$ cat config.mk
export PLATFORM = asap7
export DESIGN_NAME = uart_tx_core
export DESIGN_NICKNAME = d
export VERILOG_FILES = /design/src/rtl/uart_pkg.sv /design/src/rtl/uart_baud_tick.sv /design/src/rtl/uart_tx_core.sv
export SDC_FILE = /design/constraint.sdc
export NUM_CORES = 1
export LEC_CHECK = 0
export BUFFER_PORTS_ARGS = -buffer_cell BUFx2_ASAP7_75t_R
export CORE_ASPECT_RATIO = 1.25
export CORE_UTILIZATION = 45
export CORNER = BC
export DETAILED_ROUTE_END_ITERATION = 12
export PLACE_DENSITY = 0.65
export SETUP_SLACK_MARGIN = 20.0
export SLEW_MARGIN = 20
export SYNTH_ARGS = -nofsm -noshare
export SYNTH_HDL_FRONTEND = slang
export SYNTH_SLANG_ARGS = --single-unit
export TNS_END_PERCENT = 10
$ cat constraint.sdc
# times in ps, capacitances in fF
create_clock -name clk_i -period 600 [get_ports clk_i]
set_clock_uncertainty 15 [all_clocks]
set_input_delay 0 -clock clk_i [delete_from_list [all_inputs] [get_ports clk_i]]
set_output_delay 0 -clock clk_i [all_outputs]
set_load 0.5 [all_outputs]
$ cat src/rtl/uart_pkg.sv
// Shared UART types: TX state encoding and the per-frame line configuration.
// Pure declarations; no latency or flow control of its own.
package uart_pkg;

    localparam int DATA_BITS = 8;

    typedef enum logic [2:0] {
        IDLE,
        START,
        DATA,
        PARITY,
        STOP
    } uart_tx_state_e;

    typedef struct packed {
        logic parity_en;
        logic parity_odd;
        logic two_stop;
    } uart_cfg_t;

endpackage

$ cat src/rtl/uart_baud_tick.sv
// Bit-period timer: reloads on load/bit end and pulses bit_end_o for one cycle every div_i+1 enabled cycles.
// No backpressure; load_i takes priority and restarts the period.
module uart_baud_tick #(
    parameter int DIV_W = 16
) (
    input  logic             clk_i,
    input  logic             rst_i,
    input  logic             load_i,
    input  logic             en_i,
    input  logic [DIV_W-1:0] div_i,
    output logic             bit_end_o
);

    logic [DIV_W-1:0] cnt_q;
    logic [DIV_W-1:0] cnt_d;

    assign bit_end_o = en_i && (cnt_q == '0);

    always_comb begin
        cnt_d = cnt_q;
        if (load_i || bit_end_o) begin
            cnt_d = div_i;
        end else if (en_i) begin
            cnt_d = cnt_q - 1'b1;
        end
    end

    always_ff @(posedge clk_i or posedge rst_i) begin
        if (rst_i) begin
            cnt_q <= '0;
        end else begin
            cnt_q <= cnt_d;
        end
    end

endmodule

$ cat src/rtl/uart_tx_core.sv
// UART transmitter: valid/ready byte in, idle-high serial frame out; line changes 1 cycle after accept.
// Ready only in IDLE or the final cycle of the last stop bit, allowing zero-gap back-to-back frames.
module uart_tx_core
    import uart_pkg::*;
#(
    parameter int DIV_W     = 16,
    parameter int DATA_BITS = 8
) (
    input  logic             clk_i,
    input  logic             rst_i,
    input  logic [DIV_W-1:0] baud_div_i,
    input  logic             parity_en_i,
    input  logic             parity_odd_i,
    input  logic             two_stop_i,
    input  logic [7:0]       tx_data_i,
    input  logic             tx_valid_i,
    output logic             tx_ready_o,
    output logic             tx_o,
    output logic             busy_o
);

    uart_tx_state_e   state_q, state_d;
    logic [2:0]       idx_q, idx_d;
    logic             stop_q, stop_d;
    logic [7:0]       data_q, data_d;
    logic             par_q, par_d;
    uart_cfg_t        cfg_q, cfg_d;
    logic [DIV_W-1:0] div_q, div_d;
    logic             tx_q, tx_d;
    logic             bit_end;
    logic             accept;

    assign busy_o     = (state_q != IDLE);
    assign tx_o       = tx_q;
    assign tx_ready_o = (state_q == IDLE) ||
                        ((state_q == STOP) && bit_end && (stop_q || !cfg_q.two_stop));
    assign accept     = tx_valid_i && tx_ready_o;

    // A frame accepted in the last stop cycle must time its start bit with the new divider.
    uart_baud_tick #(.DIV_W(DIV_W)) u_tick (
        .clk_i     (clk_i),
        .rst_i     (rst_i),
        .load_i    (accept),
        .en_i      (busy_o),
        .div_i     (accept ? baud_div_i : div_q),
        .bit_end_o (bit_end)
    );

    always_comb begin
        state_d = state_q;
        idx_d   = idx_q;
        stop_d  = stop_q;
        data_d  = data_q;
        par_d   = par_q;
        cfg_d   = cfg_q;
        div_d   = div_q;
        tx_d    = 1'b1;

        case (state_q)
            IDLE: begin
                if (accept) state_d = START;
            end
            START: begin
                if (bit_end) begin
                    state_d = DATA;
                    idx_d   = '0;
                end
            end
            DATA: begin
                if (bit_end) begin
                    idx_d = idx_q + 1'b1;
                    if (idx_q == 3'(DATA_BITS - 1)) begin
                        state_d = cfg_q.parity_en ? PARITY : STOP;
                        stop_d  = 1'b0;
                    end
                end
            end
            PARITY: begin
                if (bit_end) begin
                    state_d = STOP;
                    stop_d  = 1'b0;
                end
            end
            STOP: begin
                if (bit_end) begin
                    if (!stop_q && cfg_q.two_stop) begin
                        stop_d = 1'b1;
                    end else begin
                        state_d = accept ? START : IDLE;
                    end
                end
            end
            default: state_d = IDLE;
        endcase

        if (accept) begin
            data_d = tx_data_i;
            par_d  = (^tx_data_i) ^ parity_odd_i;
            cfg_d  = '{parity_en: parity_en_i, parity_odd: parity_odd_i, two_stop: two_stop_i};
            div_d  = baud_div_i;
        end

        // Line value is registered from the next state so tx_o has no combinational path.
        case (state_d)
            START:   tx_d = 1'b0;
            DATA:    tx_d = data_d[idx_d];
            PARITY:  tx_d = par_d;
            default: tx_d = 1'b1;
        endcase
    end

    always_ff @(posedge clk_i or posedge rst_i) begin
        if (rst_i) begin
            state_q <= IDLE;
            idx_q   <= '0;
            stop_q  <= 1'b0;
            data_q  <= '0;
            par_q   <= 1'b0;
            cfg_q   <= '0;
            div_q   <= '0;
            tx_q    <= 1'b1;
        end else begin
            state_q <= state_d;
            idx_q   <= idx_d;
            stop_q  <= stop_d;
            data_q  <= data_d;
            par_q   <= par_d;
            cfg_q   <= cfg_d;
            div_q   <= div_d;
            tx_q    <= tx_d;
        end
    end

endmodule
==> impl_metrics.py, run 1 <==
metrics = {
    "critical_path": {
        "reg2reg_slack_ps": 252,
        "crit_buf_inv": 0,
        "crit_chain": "AND3x1, AND2x2, AO31x2, AOI211x1, OAI21x1, AND5x1, AO21x2",
        "slowest_stage": "AO31x2",
        "cp_slowest_stage_delay_ps": 77,
        "cp-end-kind": "register",
        "path_class": "reg -> reg",
        "ff2ff_path_depth": 7,
        "cp_top_family": "compound AO/OA/AOI/OAI gates",
        "critPathRequiredTime_ps": 618,
        "cp_max_fo": 51,
        "reg2reg_to": "tx_o",
        "cp-start-kind": "register",
        "reg2reg_from": "state_q[1]",
        "cp.arrival_ps": 366,
    },
    "floorplanning": {
        "num_rows": 40,
        "start_util_pct": 45.9,
        "die_area_um2": 139,
        "die_h_um": 12.9,
        "ioPinCount": 33,
        "die_x_um": 10.8,
        "design.core.area_um2": 93.9,
    },
    "power_and_ir_drop": {
        "p_leak_nw": 33.6,
        "power_switching_w": 0.0000794,
        "intPower_w": 0.000191,
        "powerDensity_mw_per_mm2": 4660,
        "pwr-share-comb_pct": 21.7,
        "ir_drop_mv": 1.76,
        "seqPwrFrac_pct": 47.9,
        "pwr-share-clk_pct": 30.4,
        "swShare_pct": 29.4,
    },
    "synthesis": {
        "syn_area_per_cell_um2": 0.146,
        "synth_cell_types": 39,
        "ys_seq_area_share_pct": 44.9,
        "synthCells": 296,
        "async_flop_share_pct": 100,
        "synthDominantCellAreaShare_pct": 44.9,
        "yosys_warnings": 1,
        "syn_area_um2": 43.1,
        "ys.flop_type": "DFFASRHQNx1",
        "synth_area_leaders": "DFFASRHQNx1, AO21x1, NOR2x1, OA21x2, OAI21x1",
        "ys_ff_latch": 51,
        "yosysTopAreaCell": "DFFASRHQNx1",
    },
    "placement": {
        "portBuffers": 32,
        "dp_hpwl_um": 552,
        "place_congestion": 0.538,
    },
    "cts": {
        "numCtsBuffers": 5,
        "h-tree-depth": 2,
        "clock_latency_ps": 44,
        "cts_tree": "done",
        "root_buffer": "BUFx4",
        "cts.sinks": 51,
        "clk_pin_slew_worst_paths_ps": 21,
        "cts_buffer_depth": 2,
    },
    "timing": {
        "setup_violations": 0,
        "finalSetupTns_ps": 0,
        "relSlewSlack_pct": 40.8,
        "maxSlewViolCount": 0,
        "fin_crit_sh_pct": 58.0,
        "tightest_slew_ps": 190,
        "period_minus_slack_ps": 348,
        "clock.fmax_mhz": 2870,
        "rsz0062_at_grt": "no",
        "hold_viol": 0,
    },
    "detailed_routing": {
        "drt-initial-drc-count": 81,
        "wire_per_inst_um": 1.53,
        "vias": 3351,
        "drc": 0,
        "drt_wl_total_um": 866,
        "ant_nets": 0,
        "vias_per_cell": 5.91,
        "dr.pass1.iters": 3,
    },
    "layout": {
        "antennaDiodeCount": 0,
        "utilization_pct": 61.8,
        "nets": 516,
        "mostFrequentLayoutCell": "BUFx2",
        "drive_gt1_share_pct": 43.9,
        "syn_to_final_growth_pct": 34.7,
        "most-common-layout-cells": "BUFx2, DFFASRHQNx1, TIEHIx1, AO21x1, NOR2x1",
    },
    "global_routing": {
        "grt_overflow": 0,
        "track_usage_pct": 8.00,
        "first_global_vias": 3242,
        "grt_start_max_net_pins": 52,
        "grt_pass1_wl_um": 1430,
    },
    "min_path": {
        "hold_depth": 6,
        "hold_path_end": "cfg_q[2]",
        "holdCritStartpoint": "parity_en_i",
        "min_path_type": "in -> reg",
    },
    "flow_run": {
        "maxCapViolCount": 0,
    },
    "outcome": {
        "outcome": "completed",
    },
}
## flip-flops by register name, summed over array words and instances, names as in the netlist
| register | flops |
|---|---|
| state_q | 3 |
| tx_o | 1 |
| par_q | 1 |
| cfg_q | 2 |
| stop_q | 1 |
| data_q | 8 |
| div_q | 16 |
| idx_q | 3 |
| u_tick.cnt_q | 16 |
## how the worst max path moves through the flow
stage,startpoint,to,slack [ps],depth (start not counted)
floorplan,u_tick.cnt_q[3],tx_o,329,9
global placement,state_q[1],tx_o,267,7
detailed placement,state_q[1],tx_o,263,7
CTS,state_q[1],tx_o,260,7
global route,state_q[1],tx_o,243,7
finish,state_q[1],tx_o,252,7
## worst reg2reg max path, stage by stage, from the launching register on
cell and delay [ps]:
DFFASRHQNx1 65, AND3x1 35, AND2x2 23, AO31x2 77, AOI211x1 63, OAI21x1 16
AND5x1 31, AO21x2 13
## power by group through the flow
stage | registers (W) | clock network [W] | logic (W)
floorplan | 0.000132 | 0 | 0.0000385
global placement | 0.000133 | 0 | 0.0000457
detailed placement | 0.000133 | 0 | 0.0000460
CTS | 0.000130 | 0.0000825 | 0.0000564
global route | 0.000131 | 0.0000861 | 0.0000614
finish | 0.000130 | 0.0000822 | 0.0000587
## layer usage
layer / share of wire, % / track usage [%] / vias to the layer above / routed length [µm]
M5: 3.0 / 2.17 / 0 / 26
M6: 0 / 0 / 0 / 0
M2: 33 / 15.9 / 1824 / 283
M7: 0 / 0 / - / 0
M4: 7.0 / 2.08 / 29 / 61
M1: - / - / 1352 / -
M3: 57 / 18.5 / 146 / 495
## logic make-up (layout without fill, tap and decap cells)
logic type / Yosys count / after routing / share of synthesized area [%]
buffers and inverters: 37 / 178 / 5.35
and+or+nand+nor: 103 / 103 / 22.7
DFF: 51 / 51 / 44.9
AOI/OAI and AO/OA: 95 / 95 / 23.7
xor gates and xnor gates: 9 / 9 / 3.35
other: 1 / 51 / 0.101
## metrics by stage
| stage | power (W) | cells | setup slack, ps | hold WS, ps | area (µm²) |
|---|---|---|---|---|---|
| after floorplan | 0.000170 | 346 | 329 | -12.1 | 45.3 |
| after global placement | 0.000179 | 446 | 267 | 1.52 | 48.8 |
| after detailed placement | 0.000179 | 446 | 263 | 1.65 | 48.8 |
| after CTS | 0.000269 | 555 | 260 | -12.6 | 57.2 |
| after global routing | 0.000278 | 567 | 243 | 0.216 | 58.1 |
| final | 0.000270 | 567 | 252 | 0.679 | 58.1 |
## what timing repair did
| item | in CTS | in global routing |
|---|---|---|
| gates resized for setup | 0 | 0 |
| setup buffers | 0 | 0 |
| hold endpoints to repair | 96 | 11 |
| hold buffers | 101 | 12 |
## final cells by class
cell class | instances | area (µm²)
Fill cell | 524 | 35.8
Multi-Input combinational cell | 207 | 21.4
Sequential cell | 51 | 19.3
Timing Repair Buffer | 146 | 10.7
Tap cell | 80 | 2.33
Tie cell | 51 | 2.23
Inverter | 24 | 1.11
Clock buffer | 7 | 0.919
Clock inverter | 1 | 0.0729
## synthesized netlist by cell type (3+ instances only)
cell / count
AND5x1: 3
AND4x1: 3
OR4x1: 3
OR5x1: 3
AOI21x1: 4
DFFASRHQNx1: 51
AND3x1: 12
NAND2x1: 16
BUFx2: 6
OAI21x1: 13
OA211x2: 4
AO21x1: 41
XOR2x2: 3
AOI211x1: 4
INVx1: 23
AND2x2: 10
XNOR2x2: 6
BUFx3: 4
NOR2x1: 33
OR2x2: 5
OR3x1: 7
OA21x2: 18
Note: power is estimated with default switching activity, not from simulation.
==> run 2: changes to the inputs <==
--- a/config.mk
+++ b/config.mk
@@ -5,6 +5,7 @@
 export SDC_FILE = /design/constraint.sdc
 export NUM_CORES = 1
 export LEC_CHECK = 0
+export ABC_AREA = 1
 export BUFFER_PORTS_ARGS = -buffer_cell BUFx2_ASAP7_75t_R
 export CORE_ASPECT_RATIO = 1.25
 export CORE_UTILIZATION = 45
==> constraint.sdc (replaced) <==
# times in ps, capacitances in fF
create_clock -name clk_i -period 350 [get_ports clk_i]
set_clock_uncertainty 15 [all_clocks]
set_input_delay 0 -clock clk_i [delete_from_list [all_inputs] [get_ports clk_i]]
set_output_delay 0 -clock clk_i [all_outputs]
set_load 0.5 [all_outputs]
==> run 2 against run 1 <==
Global-route usage rose by 0.092 points; critical path depth up 6; wire length increased by 4.2%; non-clock buffer count increased by 9; synthesized area is 3.0% higher.
==> impl_metrics.py, run 2 <==
metrics = {
    "floorplanning": {
        "die_x_um": 10.9,
        "ioPinCount": 33,
        "design.core.area_um2": 95.6,
        "num_rows": 40,
        "die_area_um2": 143,
        "die_h_um": 13.1,
        "start_util_pct": 46.4,
    },
    "cts": {
        "clk_pin_slew_worst_paths_ps": 22,
        "cts.sinks": 51,
        "clock_latency_ps": 44,
        "cts_tree": "done",
        "h-tree-depth": 2,
        "root_buffer": "BUFx4",
        "numCtsBuffers": 5,
        "post_cts_resized": 0,
        "cts_buffer_depth": 2,
    },
    "global_routing": {
        "grt_start_max_net_pins": 34,
        "first_global_vias": 3350,
        "track_usage_pct": 8.09,
        "grt_overflow": 0,
        "grt_pass1_wl_um": 1500,
    },
    "timing": {
        "period_minus_slack_ps": 311,
        "clock.fmax_mhz": 3210,
        "rsz0062_at_grt": "no",
        "fin_crit_sh_pct": 89.0,
        "relSlewSlack_pct": 73.4,
        "maxSlewViolCount": 0,
        "setup_violations": 0,
        "tightest_slew_ps": 85.1,
        "finalSetupTns_ps": 0,
        "hold_viol": 0,
    },
    "layout": {
        "seq_area_um2": 19.3,
        "utilization_pct": 63.0,
        "nets": 553,
        "syn_to_final_growth_pct": 35.7,
        "mostFrequentLayoutCell": "BUFx2",
        "fin_area_um2": 60.2,
        "antennaDiodeCount": 0,
        "reg_top3": "div_q (16), u_tick.cnt_q (16), data_q (8)",
        "most-common-layout-cells": "BUFx2, DFFASRHQNx1, TIEHIx1, INVx1, NOR2x1",
        "drive_gt1_share_pct": 41.0,
        "multiInputGateArea_um2": 21.9,
        "fill_cells": 515,
    },
    "synthesis": {
        "synth_cell_types": 32,
        "yosys_warnings": 1,
        "async_flop_share_pct": 100,
        "ys.flop_type": "DFFASRHQNx1",
        "synth_fa_ha_area_share_pct": 0,
        "synthDominantCellAreaShare_pct": 43.5,
        "synth_area_leaders": "DFFASRHQNx1, NOR2x1, AO21x1, OAI21x1, NAND2x1",
        "syn_area_per_cell_um2": 0.138,
        "synthTopCellsByCount": "DFFASRHQNx1, INVx1, NOR2x1",
        "ys_ff_latch": 51,
        "synthCells": 322,
        "synth_compound_area_share_pct": 24.8,
        "synth_xor_area_share_pct": 3.61,
        "yosysTopAreaCell": "DFFASRHQNx1",
        "yosys.area_share.simple_pct": 21.0,
        "synth.most_common_cell": "DFFASRHQNx1",
        "syn_area_um2": 44.4,
        "synth_comb_area_leader": "compound AO/OA/AOI/OAI gates",
        "ys_seq_area_share_pct": 43.5,
    },
    "power_and_ir_drop": {
        "pwr-share-clk_pct": 15.5,
        "ir_drop_mv": 4.89,
        "powerDensity_mw_per_mm2": 14300,
        "intPower_w": 0.000562,
        "seqPwrFrac_pct": 42.3,
        "pwr-share-comb_pct": 42.2,
        "swShare_pct": 34.6,
        "power_switching_w": 0.000297,
        "p_leak_nw": 29.8,
    },
    "critical_path": {
        "cp-start-kind": "register",
        "cp.arrival_ps": 330,
        "cp-end-kind": "register",
        "cp_max_fo": 33,
        "path_class": "reg -> reg",
        "critPathRequiredTime_ps": 369,
        "reg2reg_slack_ps": 39,
    },
    "min_path": {
        "min_path_type": "in -> reg",
    },
    "placement": {
        "place_congestion": 0.579,
        "place_area_um2": 50.6,
        "portBuffers": 32,
        "dp_hpwl_um": 610,
    },
    "flow_run": {
        "maxCapViolCount": 0,
    },
    "detailed_routing": {
        "dr.pass1.iters": 4,
        "vias": 3493,
        "drt-initial-drc-count": 68,
        "wire_per_inst_um": 1.49,
        "ant_nets": 0,
        "drt_wl_total_um": 902,
        "drc": 0,
        "vias_per_cell": 5.78,
    },
    "outcome": {
        "outcome": "completed",
    },
}
[run 2: cell count changes after synthesis, sizes merged, moves of 6 or more]
cell   before  now
INV        24   47
NOR2       33   45
NAND2      17   28
AOI21       4   14
OA21       18    8
OR3         9    1
OAI21      13   20
OAI22       2    8
[run 2: path summary, 6_finish.rpt]
check                                      from               to  cells after the start
max in group asynchronous                 rst_i             tx_o                      7
worst min register to register  u_tick.cnt_q[6]  u_tick.cnt_q[6]                      1
worst max-delay path            u_tick.cnt_q[0]  u_tick.cnt_q[8]                     13
min in group asynchronous                 rst_i  u_tick.cnt_q[0]                      6
worst min-delay path             baud_div_i[11]        div_q[11]                      6
worst max register to register  u_tick.cnt_q[0]  u_tick.cnt_q[8]                     13
[run 2: power groups by stage]
stage,combinational [W],sequential (W),clock [W]
after floorplan,0.000260,0.000365,0
after detailed placement,0.000290,0.000370,0
final,0.000363,0.000364,0.000133
after CTS,0.000358,0.000364,0.000135
after global routing,0.000381,0.000368,0.000141
after global placement,0.000289,0.000369,0
[run 2: repair_timing]
item,CTS,global route
setup buffers,0,0
hold buffers,103,16
hold endpoints to repair,65,20
[run 2: critical path, stage by stage, from the launching register on]
cell	delay, ps
DFFASRHQNx1	56
NAND2x2	22
NOR2x2	17
NAND2x2	18
NOR2x2	22
NAND2x1	14
AOI21x1	10
BUFx3	38
NOR2x1	14
AO21x1	14
BUFx2	15
OAI21x1	9
OAI21x1	7
BUFx2	15
[run 2: cells by family after synthesis]
| logic type | count (synthesis) |
|---|---|
| and+or+nand+nor | 102 |
| xor gates and xnor gates | 10 |
| AOI/OAI and AO/OA | 100 |
| DFF | 51 |
| other | 1 |
| buffers and inverters | 58 |
[run 2: cell type report]
type	instances	share of cell area [%]
Multi-Input combinational cell	212	36.4
Sequential cell	51	32.1
Timing Repair Buffer	155	19.0
Tap cell	80	3.87
Tie cell	51	3.70
Inverter	47	3.49
Clock buffer	6	1.23
Clock inverter	2	0.290
[run 2: per-stage QoR]
stage          setup slack [ps]  hold slack, ps  instances  total power, W
5_1_grt                    29.9           0.613        604        0.000890
4_1_cts                    42.4           -23.8        588        0.000857
3_3_place_gp               60.6           0.112        477        0.000658
2_1_floorplan              87.7           -12.1        372        0.000625
3_5_place_dp               55.7           0.364        477        0.000661
6_report                   38.7           0.839        604        0.000860
[run 2: metal layers]
layer,wire (µm),vias to the layer above,GRT usage [%]
M1,-,1395,-
M2,319,1936,16.1
M3,503,128,18.9
M4,45,34,1.77
M5,33,0,2.45
M6,0,0,0
M7,0,-,0
==> run 3: changes to the inputs <==
--- a/config.mk
+++ b/config.mk
@@ -5,7 +5,6 @@
 export SDC_FILE = /design/constraint.sdc
 export NUM_CORES = 1
 export LEC_CHECK = 0
-export ABC_AREA = 1
 export BUFFER_PORTS_ARGS = -buffer_cell BUFx2_ASAP7_75t_R
 export CORE_ASPECT_RATIO = 1.25
 export CORE_UTILIZATION = 45
==> run 3 against run 2 <==
The run now ends with negative hold slack unresolved; worst hold slack got worse by 6.6 ps; via count shrank 3.1%; sequential power fell by 39%; power down 46%; clock-buffer cell count increased by 1; final area fell by 3.3%; utilization fell by 0.92 points; clock power is 5% higher; first-iteration DRC count is 22% lower; register-to-register slack lost 9 ps.
==> impl_metrics.py, run 3 (synthesized netlist as in run 1, its figures left out) <==
metrics = {
    "global_routing": {
        "grt_overflow": 0,
        "track_usage_pct": 7.87,
        "grt_pass1_wl_um": 1400,
        "first_global_vias": 3250,
        "grt_start_max_net_pins": 52,
    },
    "placement": {
        "place_congestion": 0.567,
        "dp_hpwl_um": 580,
        "portBuffers": 32,
        "place_area_um2": 49.3,
    },
    "critical_path": {
        "critPathRequiredTime_ps": 369,
        "critPathCapture": "u_tick.cnt_q[5]",
        "reg2reg_to": "u_tick.cnt_q[5]",
        "cp.arrival_ps": 339,
        "ff2ff_path_depth": 10,
        "crit_buf_inv": 2,
        "reg2reg_slack_ps": 29,
        "path_class": "reg -> reg",
        "cp-end-kind": "register",
        "cp_common_cell": "OAI21x1",
        "cp.depth": 10,
        "cp_top_family": "compound AO/OA/AOI/OAI gates",
        "cp_max_fo": 29,
        "cp_slowest_stage_delay_ps": 65,
        "slowest_stage": "DFFASRHQNx1",
        "reg2reg_from": "state_q[1]",
        "startpoint": "state_q[1]",
        "cp-start-kind": "register",
        "crit_chain": "AND3x1, AND2x2, AO31x2, BUFx6f, NAND2x1, BUFx2, OAI21x1, NOR2x1, OAI21x1, OA21x2",
    },
    "detailed_routing": {
        "top_layer_used": "M5",
        "drc": 0,
        "drt-initial-drc-count": 53,
        "vias_per_cell": 5.96,
        "wire_per_inst_um": 1.54,
        "wl_m4_um": 56,
        "ant_nets": 0,
        "wl_m2_um": 294,
        "m3_length_um": 487,
        "drt_wl_total_um": 874,
        "vias": 3384,
        "dr.pass1.iters": 2,
    },
    "layout": {
        "antennaDiodeCount": 0,
        "fin_area_um2": 58.3,
        "mostFrequentLayoutCell": "BUFx2",
        "fill_cells": 490,
        "utilization_pct": 62.0,
        "syn_to_final_growth_pct": 35.2,
        "seq_area_um2": 19.3,
        "drive_gt1_share_pct": 44.1,
        "reg_top3": "div_q (16), u_tick.cnt_q (16), data_q (8)",
        "multiInputGateArea_um2": 21.4,
        "most-common-layout-cells": "BUFx2, DFFASRHQNx1, TIEHIx1, AO21x1, NOR2x1",
        "nets": 517,
    },
    "timing": {
        "tightest_slew_ps": 120,
        "setup_violations": 0,
        "clock.fmax_mhz": 3120,
        "hold_viol": 9,
        "relSlewSlack_pct": 62.3,
        "rsz0062_at_grt": "no",
        "whs_ps": -5.78,
        "fin_crit_sh_pct": 91.6,
        "maxSlewViolCount": 0,
        "finalSetupTns_ps": 0,
        "period_minus_slack_ps": 321,
    },
    "outcome": {
        "violations": "negative hold slack",
        "outcome": "finished with violations",
    },
    "cts": {
        "post_cts_resized": 0,
        "cts_tree": "done",
        "clock_latency_ps": 44,
        "cts.sinks": 51,
        "root_buffer": "BUFx4",
        "clk_pin_slew_worst_paths_ps": 22,
        "cts_buffer_depth": 2,
        "numCtsBuffers": 5,
        "h-tree-depth": 2,
    },
    "floorplanning": {
        "design.core.area_um2": 93.9,
        "die_x_um": 10.8,
        "ioPinCount": 33,
        "die_area_um2": 139,
        "die_h_um": 12.9,
        "start_util_pct": 45.9,
        "num_rows": 40,
    },
    "power_and_ir_drop": {
        "total_power_w": 0.000464,
        "swShare_pct": 29.1,
        "pwr-share-clk_pct": 29.9,
        "power_switching_w": 0.000135,
        "pwr-share-comb_pct": 22.5,
        "intPower_w": 0.000329,
        "powerDensity_mw_per_mm2": 7970,
        "seqPwrFrac_pct": 47.6,
        "p_leak_nw": 34.0,
        "ir_drop_mv": 3.30,
    },
    "flow_run": {
        "maxCapViolCount": 0,
    },
    "min_path": {
        "min_path_type": "in -> async",
    },
}
-- run 3: cell types whose count changed in the layout (fill, tap and decap cells not counted), moves of 4 or more --
cell | before | now
AOI21x1 | 14 | 4
NAND2x1 | 26 | 16
XOR2x2 | 8 | 3
AO21x1 | 31 | 41
OAI22x1 | 8 | 2
NOR2x1 | 42 | 33
BUFx2 | 151 | 142
OR3x1 | 1 | 7
AO21x2 | 7 | 2
XNOR2x2 | 2 | 6
OAI21x1 | 20 | 13
INVx1 | 44 | 23
OA21x2 | 8 | 18
-- run 3: timing repair --
item	CTS	global route
setup endpoints to repair	0	0
hold buffers	101	9
hold endpoints to repair	96	8
setup buffers	0	0
-- run 3: per-stage QoR --
| stage | instances | hold slack (ps) | worst slack, ps |
|---|---|---|---|
| after floorplan | 346 | -12.1 | 79.1 |
| after global placement | 450 | 1.40 | 44.4 |
| after detailed placement | 450 | 1.60 | 42.7 |
| after CTS | 559 | -12.7 | 33.3 |
| after global routing | 568 | -2.01 | 21.0 |
| final | 568 | -5.78 | 29.3 |
-- run 3: power by group through the flow --
stage	Combinational (W)	Sequential, W	Clock, W
after CTS	0.000102	0.000221	0.000141
after global placement	0.0000835	0.000227	0
after detailed placement	0.0000843	0.000227	0
after floorplan	0.0000659	0.000226	0
after global routing	0.000110	0.000222	0.000146
final	0.000105	0.000221	0.000139
-- run 3: cell type report --
type	count	area share, %
Tie cell	51	3.83
Clock inverter	1	0.125
Clock buffer	7	1.58
Sequential cell	51	33.2
Tap cell	80	4.00
Inverter	24	1.90
Timing Repair Buffer	147	18.6
Multi-Input combinational cell	207	36.8
-- run 3: how the worst min path moves through the flow --
stage,cells past startpoint,endpoint,slack (ps)
final,5,idx_q[2],-6
after global routing,5,idx_q[2],-2
after CTS,5,cfg_q[2],-13
after detailed placement,2,cfg_q[2],2
after global placement,2,cfg_q[0],1
after floorplan,1,data_q[7],-12
-- run 3: routing by layer --
| metal | GRT usage [%] | up-vias |
|---|---|---|
| M1 | - | 1354 |
| M2 | 15.6 | 1848 |
| M3 | 18.2 | 151 |
| M4 | 1.75 | 31 |
| M5 | 2.54 | 0 |
| M6 | 0 | 0 |
| M7 | 0 | - |
-- run 3: worst register-to-register path, stage delays in order (launching register included) --
cell and delay, ps:
DFFASRHQNx1 65, AND3x1 34, AND2x2 23, AO31x2 58
BUFx6f 41, NAND2x1 11, BUFx2 16, OAI21x1 7
NOR2x1 12, OAI21x1 13, OA21x2 17
